[src/rtl/l2_request_scheduler.sv]
// Arbitrates icache/dcache misses onto one 256-bit L2 port: half-line reads, read-modify-write writebacks.
// Optional starvation guard for icache enabled by defining L2SCHED_STARVE_GUARD_EN.
`timescale 1ns/1ps
module l2_request_scheduler #(
    parameter int unsigned STARVE_LIMIT = 4
) (
    input  logic         clk,
    input  logic         rst_n,
    input  logic         icache_read,
    input  logic [15:0]  icache_address,
    output logic [127:0] icache_rdata,
    output logic         icache_resp,
    input  logic         dcache_read,
    input  logic         dcache_write,
    input  logic [15:0]  dcache_address,
    input  logic [127:0] dcache_wdata,
    output logic [127:0] dcache_rdata,
    output logic         dcache_resp,
    output logic         l2_read,
    output logic         l2_write,
    output logic [15:0]  l2_address,
    output logic [255:0] l2_wdata,
    input  logic [255:0] l2_rdata,
    input  logic         l2_resp
);

    typedef enum logic [2:0] {IDLE, I_RD, D_RD, D_RMW_RD, D_RMW_WR, RESP} state_t;

    if (STARVE_LIMIT == 0 || STARVE_LIMIT > 15) begin : g_bad_limit
        $error("STARVE_LIMIT must be in 1..15");
    end

    state_t         state_q, state_d;
    logic           dsel_q, dsel_d;
    logic [10:0]    line_q, line_d;
    logic           hsel_q, hsel_d;
    logic [127:0]   wdata_q, wdata_d;
    logic [127:0]   ret_q, ret_d;
    logic [255:0]   wline_q, wline_d;
    logic           force_i, dreq, grant_d, grant_i;
    logic           unused_addr_bits;

    assign unused_addr_bits = ^{icache_address[3:0], dcache_address[3:0]};

`ifdef L2SCHED_STARVE_GUARD_EN
    localparam logic [3:0] LIMIT = 4'(STARVE_LIMIT);
    logic [3:0] starve_q, starve_d;

    assign force_i = icache_read && (starve_q == LIMIT);

    always_comb begin
        starve_d = starve_q;
        if (grant_i)
            starve_d = '0;
        else if (grant_d && icache_read && starve_q != LIMIT)
            starve_d = starve_q + 4'd1;
    end

    always_ff @(posedge clk or negedge rst_n) begin
        if (!rst_n) starve_q <= '0;
        else        starve_q <= starve_d;
    end
`else
    assign force_i = 1'b0;
`endif

    assign dreq    = (dcache_read || dcache_write) && !force_i;
    assign grant_d = (state_q == IDLE) && dreq;
    assign grant_i = (state_q == IDLE) && !dreq && icache_read;

    always_comb begin
        state_d = state_q;
        dsel_d  = dsel_q;
        line_d  = line_q;
        hsel_d  = hsel_q;
        wdata_d = wdata_q;
        ret_d   = ret_q;
        wline_d = wline_q;
        case (state_q)
            IDLE: begin
                if (grant_d) begin
                    dsel_d  = 1'b1;
                    line_d  = dcache_address[15:5];
                    hsel_d  = dcache_address[4];
                    wdata_d = dcache_wdata;
                    state_d = dcache_write ? D_RMW_RD : D_RD;
                end else if (grant_i) begin
                    dsel_d  = 1'b0;
                    line_d  = icache_address[15:5];
                    hsel_d  = icache_address[4];
                    state_d = I_RD;
                end
            end
            I_RD, D_RD: begin
                if (l2_resp) begin
                    ret_d   = hsel_q ? l2_rdata[255:128] : l2_rdata[127:0];
                    state_d = RESP;
                end
            end
            D_RMW_RD: begin
                // Keep the half of the L2 line the writeback does not cover.
                if (l2_resp) begin
                    wline_d = hsel_q ? {wdata_q, l2_rdata[127:0]}
                                     : {l2_rdata[255:128], wdata_q};
                    state_d = D_RMW_WR;
                end
            end
            D_RMW_WR: begin
                if (l2_resp) state_d = RESP;
            end
            RESP:    state_d = IDLE;
            default: state_d = IDLE;
        endcase
    end

    always_ff @(posedge clk or negedge rst_n) begin
        if (!rst_n) begin
            state_q <= IDLE;
            dsel_q  <= 1'b0;
            line_q  <= '0;
            hsel_q  <= 1'b0;
            wdata_q <= '0;
            ret_q   <= '0;
            wline_q <= '0;
        end else begin
            state_q <= state_d;
            dsel_q  <= dsel_d;
            line_q  <= line_d;
            hsel_q  <= hsel_d;
            wdata_q <= wdata_d;
            ret_q   <= ret_d;
            wline_q <= wline_d;
        end
    end

    assign l2_read      = (state_q == I_RD) || (state_q == D_RD) || (state_q == D_RMW_RD);
    assign l2_write     = (state_q == D_RMW_WR);
    assign l2_address   = {line_q, 5'b0};
    assign l2_wdata     = wline_q;
    assign icache_resp  = (state_q == RESP) && !dsel_q;
    assign dcache_resp  = (state_q == RESP) && dsel_q;
    assign icache_rdata = dsel_q ? '0 : ret_q;
    assign dcache_rdata = dsel_q ? ret_q : '0;

endmodule
[config.mk]
export PLATFORM = asap7
export DESIGN_NAME = l2_request_scheduler
export DESIGN_NICKNAME = d
export VERILOG_FILES = /design/src/rtl/l2_request_scheduler.sv
export SDC_FILE = /design/constraint.sdc
export NUM_CORES = 1
export LEC_CHECK = 0
export ABC_AREA = 1
export BUFFER_PORTS_ARGS = -buffer_cell BUFx2_ASAP7_75t_R
export CORE_AREA = 1 1 32 32.2
export CORNER = BC
export DETAILED_ROUTE_END_ITERATION = 10
export DIE_AREA = 0 0 33 33.2
export PLACE_DENSITY_LB_ADDON = 0.2
export SYNTH_ARGS = -nofsm -noshare
export SYNTH_HDL_FRONTEND = slang
export SYNTH_SLANG_ARGS = --single-unit
[constraint.sdc]
# times in ps, capacitances in fF
create_clock -name clk -period 250 [get_ports clk]
set_input_delay 50 -clock clk [delete_from_list [all_inputs] [get_ports clk]]
set_output_delay 50 -clock clk [all_outputs]
set_load 0.5 [all_outputs]
======== After elaboration in Yosys (flattened, before gate mapping) ========
Cells that the tools add are included.
word-level totals
  register bits ........................... 528
  input port bits ......................... 422
  output and inout port bits .............. 532
  logic and storage cells ................. 50
cells by class
  equality and inequality tests ........... 8
  mux-type cells .......................... 16
  reduce and logical (&&, ||, !) cells .... 19
operators by type and width
  kind                number
  $mux 128            3
  $mux 256            1
  $mux 11             2
  $mux 3              4
  $pmux 3 s3          1
  $reduce_and 2->1    4
  $eq 3x2->1 const B  2
  $eq 3x3->1 const B  2
  $logic_and 1x1->1   5
  $mux 1              5
  $eq 3x1->1 const B  1
  $logic_not 3->1     1
  $logic_or 1x1->1    3
  $ne 3x3->1 const B  1
  $reduce_and 3->1    1
  $reduce_or 3->1     1
  $logic_not 1->1     2
  $ne 2x1->1 const B  1
  $ne 2x2->1 const B  1
  $reduce_bool 2->1   1
  $reduce_or 2->1     1

======== Logic depth before layout (Yosys ltp) ========
  depth after elaboration ................. 7
  mapped depth ............................ 9

======== Least setup slack after synthesis ========
OpenSTA, ideal clock, no wires.
  path kind ............................... in2reg
  start point ............................. in l2_resp
  end point ............................... reg ret_q[100]
  setup time .............................. 14.7 ps
  arrival ................................. 179.9 ps
  data required time ...................... 235.3 ps
  setup slack ............................. 55.4 ps
  stages on the path ...................... 7
  buffers on the path ..................... 3
  cells stage by stage .................... BUFx2 -> INVx1 -> NOR2x1 -> NAND2x1 -> BUFx3 -> BUFx2 -> OA21x2
between the ends
  longest elaborated chain between the ends .. 1
RTL lines
  what                               RTL line  RTL
  start: declaration                 24        input logic l2_resp
  $reduce_and 2->1 (no source line)  --
  end signal: assignment             131       ret_q <= ret_d;
  end: declaration                   38        logic [127:0] ret_q, ret_d;
No other way between the ends.
A chain may end at the register's enable or synchronous reset.

======== Worst setup path after layout ========
  start point ............................. reg dsel_q
  end point ............................... out dcache_rdata[93]
between the ends
  longest elaborated chain between the ends .. 1
RTL lines
  what                      RTL line  RTL
  start: declaration        34        logic dsel_q, dsel_d;
  start signal: assignment  127       dsel_q <= dsel_d;
  $mux 128                  143       assign dcache_rdata = dsel_q ? ret_q : '0;
  end: declaration          17        output logic [127:0] dcache_rdata,
No other way between the ends.

==> out/qor.yml <==
routing:
  vias: 36600
  antenna_left: 0
  drt-pass1-iter-count: 4
  via_per_inst: 6.72
  post-route-drc-count: 0
  first_iter_violations: 796
  detail_route.wl_per_cell_um: 2.40
  drt-total-wl_um: 13100
  wl_m3_um: 6260
  wl_m4_um: 1850
  wl_m2_um: 4220
critical_path:
  crit_path_top_delay_cell: "DFFASRHQNx1"
  cpMostUsedCell: "BUFx12f"
  cp_data_required_time_ps: 200
  crit_chain: "BUFx3 -> BUFx12f -> BUFx12f -> NOR2x1 -> BUFx2"
  worstSetupPathType: "register to primary output"
  end_kind: "primary output"
  cp.arrival_ps: 250
  r2r-start: "state_q[1]$_DFFE_PN0P_"
  worst_path_largest_cell_delay_ps: 44
  start_kind: "register"
  path_depth: 5
  path_buf_inv: 4
  crit_family: "buffers and inverters"
  reg2regPathDepth: 9
  rrSetupSlack_ps: 9
  cp_max_fo: 8
  timing.rr.end: "line_q[10]$_DFFE_PN0P_"
sta:
  min_period_over_period: 1.20
  worstMarginPinSlew_ps: 128
  fin_setup_tns_ps: -8463
  setup_viol: 258
  finClkSkew_ps: 8.96
  fmaxAchievable_mhz: 3330
  rsz0062_at_grt: "true"
  finalHoldViolCount: 0
  setup_ws_ps: -50.4
  fin_hold_ws_ps: 3.54
  slew_headroom: 0.601
  period_needed_ps: 300
  finalMaxSlewViolations: 0
logic_synthesis:
  netlist.area_leader.share: 0.474
  postSynth.asyncResetShare: 1.00
  synth_area_leaders: "DFFASRHQNx1 47%, NOR2x1 16%, AO21x1 13%, OA21x2 6.2%, NAND2x1 5.5%"
  ys_seq_area_frac: 0.474
  yosysTopAreaCell: "DFFASRHQNx1"
  syn_avg_cell_area_um2: 0.133
  synth-seq-cells: 528
  synth_warnings: 1
  syn-cell-area_um2: 423
  syn_inst: 3172
  yosysMostFrequentCell: "NOR2x1"
  synthTopCellsByCount: "789 x NOR2x1, 642 x AO21x1, 528 x DFFASRHQNx1"
  synth.distinct_cells: 27
  synthFlopType: "DFFASRHQNx1"
layout:
  multi_input_area_um2: 201
  n_fill_cell: 5006
  stdcell_count: 5449
  stdcell_area_um2: 595
  area_growth_pct: 40.8
  post_route_cells_drive_above_1_share: 0.436
  fin_nets: 5562
  register_area_um2: 200
  num_antenna_cells: 0
clocking:
  cts_root_buf: "BUFx8"
  ctsHtreeMaxLevel: 1
  cts_buffers: 30
  cts.sinks: 528
  tritoncts: "done"
  clkLatencyLatePin_ps: 80
  path_clk_slew_ps: 19
  clockBufferDepth: 3
hold_path:
  hp-start: "l2_rdata[117]"
  hold_path.class: "primary input to register"
  hold_path_end: "l2_wdata[117]$_DFFE_PN0P_"
  hold_depth: 5
placement:
  io_buffers: 940
  placed_area_um2: 519
  place_inst: 4818
  gp_congestion: 0.614
  dpl.hpwl_um: 9540
power_and_ir_drop:
  p_switching_mw: 8.51
  max-vdd-ir-drop_mv: 11.9
  combPwrFrac: 0.565
  internal-power_mw: 13.9
  p_leak_nw: 307
  powerDensity_nw_per_um2: 37600
  p_sw_frac: 0.380
  p_clk_frac: 0.114
  seq_power_share: 0.321
  totalPowerFinal_mw: 22.4
run:
  max_cap_viol_count: 0
floorplan:
  num_rows: 115
  core_um2: 961
  die_h_um: 33.2
  die_w_um: 33
  ios: 954
  start_util: 0.440
  dieArea_um2: 1100
global_routing:
  grt_pass1_vias: 32800
  gr-total-overflow: 0
  grt.total_usage: 0.135
  grt_max_degree: 72
  grt_pass1_wl_um: 18700
outcome:
  status: "finished with violations"
  violations: "negative setup slack"
## state kept, by name, summed over array words and instances (netlist names)
name / cells
wdata_q: 128
ret_q: 128
state_q: 3
dsel_q: 1
line_q: 11
l2_wdata: 256
hsel_q: 1
## worst min-delay path: cells and delay by family
| kind | cells | cell delay (ps) |
|---|---|---|
| AOI/OAI and AO/OA | 2 | 23 |
| and+or+nand+nor | 2 | 13 |
| buffers and inverters | 1 | 11 |
## per-stage QoR
step           setup slack (ps)  utilization
2_1_floorplan              55.4            -
3_3_place_gp               22.5        0.540
3_5_place_dp               22.0        0.540
4_1_cts                   -39.6        0.606
5_1_grt                   -55.3        0.619
6_report                  -50.4        0.619
## worst max-delay path by stage
stage / startpoint / to / slack [ps]
2_1_floorplan: l2_resp / ret_q[100]$_DFFE_PN0P_ / 55
3_3_place_gp: state_q[1]$_DFFE_PN0P_ / l2_wdata[163]$_DFFE_PN0P_ / 23
3_5_place_dp: state_q[1]$_DFFE_PN0P_ / l2_wdata[162]$_DFFE_PN0P_ / 22
4_1_cts: dsel_q$_DFFE_PN0P_ / dcache_rdata[110] / -40
5_1_grt: dsel_q$_DFFE_PN0P_ / dcache_rdata[93] / -55
6_report: dsel_q$_DFFE_PN0P_ / dcache_rdata[93] / -50
## cell type report
type                            instances  share of cell area
Sequential cell                       528               0.336
Tie cell                              533              0.0392
Clock buffer                           47              0.0205
Tap cell                              288              0.0141
Timing Repair Buffer                 1644               0.230
Multi-Input combinational cell       2125               0.338
Clock inverter                          6             0.00127
Inverter                              278              0.0207
## cell usage in the layout (no fill, tap or decap), types with 3 or more instances in the layout
cell type	synthesis	layout
DFFASRHQNx1	528	528
NOR2x1	789	637
BUFx3	36	240
NAND2x2	3	6
INVx3	0	5
NAND2x1	264	261
INVx1	277	274
BUFx12	0	3
BUFx6f	2	52
BUFx16f	0	30
AO21x1	642	642
BUFx2	195	1304
BUFx8	0	14
TIEHIx1	1	528
BUFx12f	0	44
OAI22x1	11	11
NOR2x2	2	154
OA21x2	257	257
AND2x2	129	129
TIELOx1	1	5
OAI21x1	15	15
## cell families after synthesis
logic type             synth area share
DFF                               0.474
other                          0.000207
and+or+nand+nor                   0.250
buffers and inverters            0.0722
AOI/OAI and AO/OA                 0.204
## layer usage
| metal | vias up | global-route usage | share of wire |
|---|---|---|---|
| M2 | 19900 | 0.297 | 0.32 |
| M5 | 6 | 0.0420 | 0.056 |
| M4 | 604 | 0.0545 | 0.14 |
| M7 | - | 0 | 0 |
| M1 | 13400 | - | - |
| M6 | 0 | 0 | 0 |
| M3 | 2720 | 0.272 | 0.48 |
## repair_timing
action                                 4_1_cts  5_1_grt
setup endpoints to repair                  260      298
setup buffers                               13       27
endpoints found under the hold margin      453        0
hold buffers                               523        0
pin swaps                                    3       15
cloned                                      14       11
resized for setup                          238      245
## power groups by stage
stage               Combinational (mW)  Clock (mW)  Sequential, mW
floorplan                         7.77           0            6.79
global placement                  10.6           0            7.06
detailed placement                10.7           0            7.06
CTS                               11.9        2.56            7.08
global route                      13.2        2.64            7.27
finish                            12.7        2.54            7.19
No activity file was read; power rests on OpenSTA's default activity.
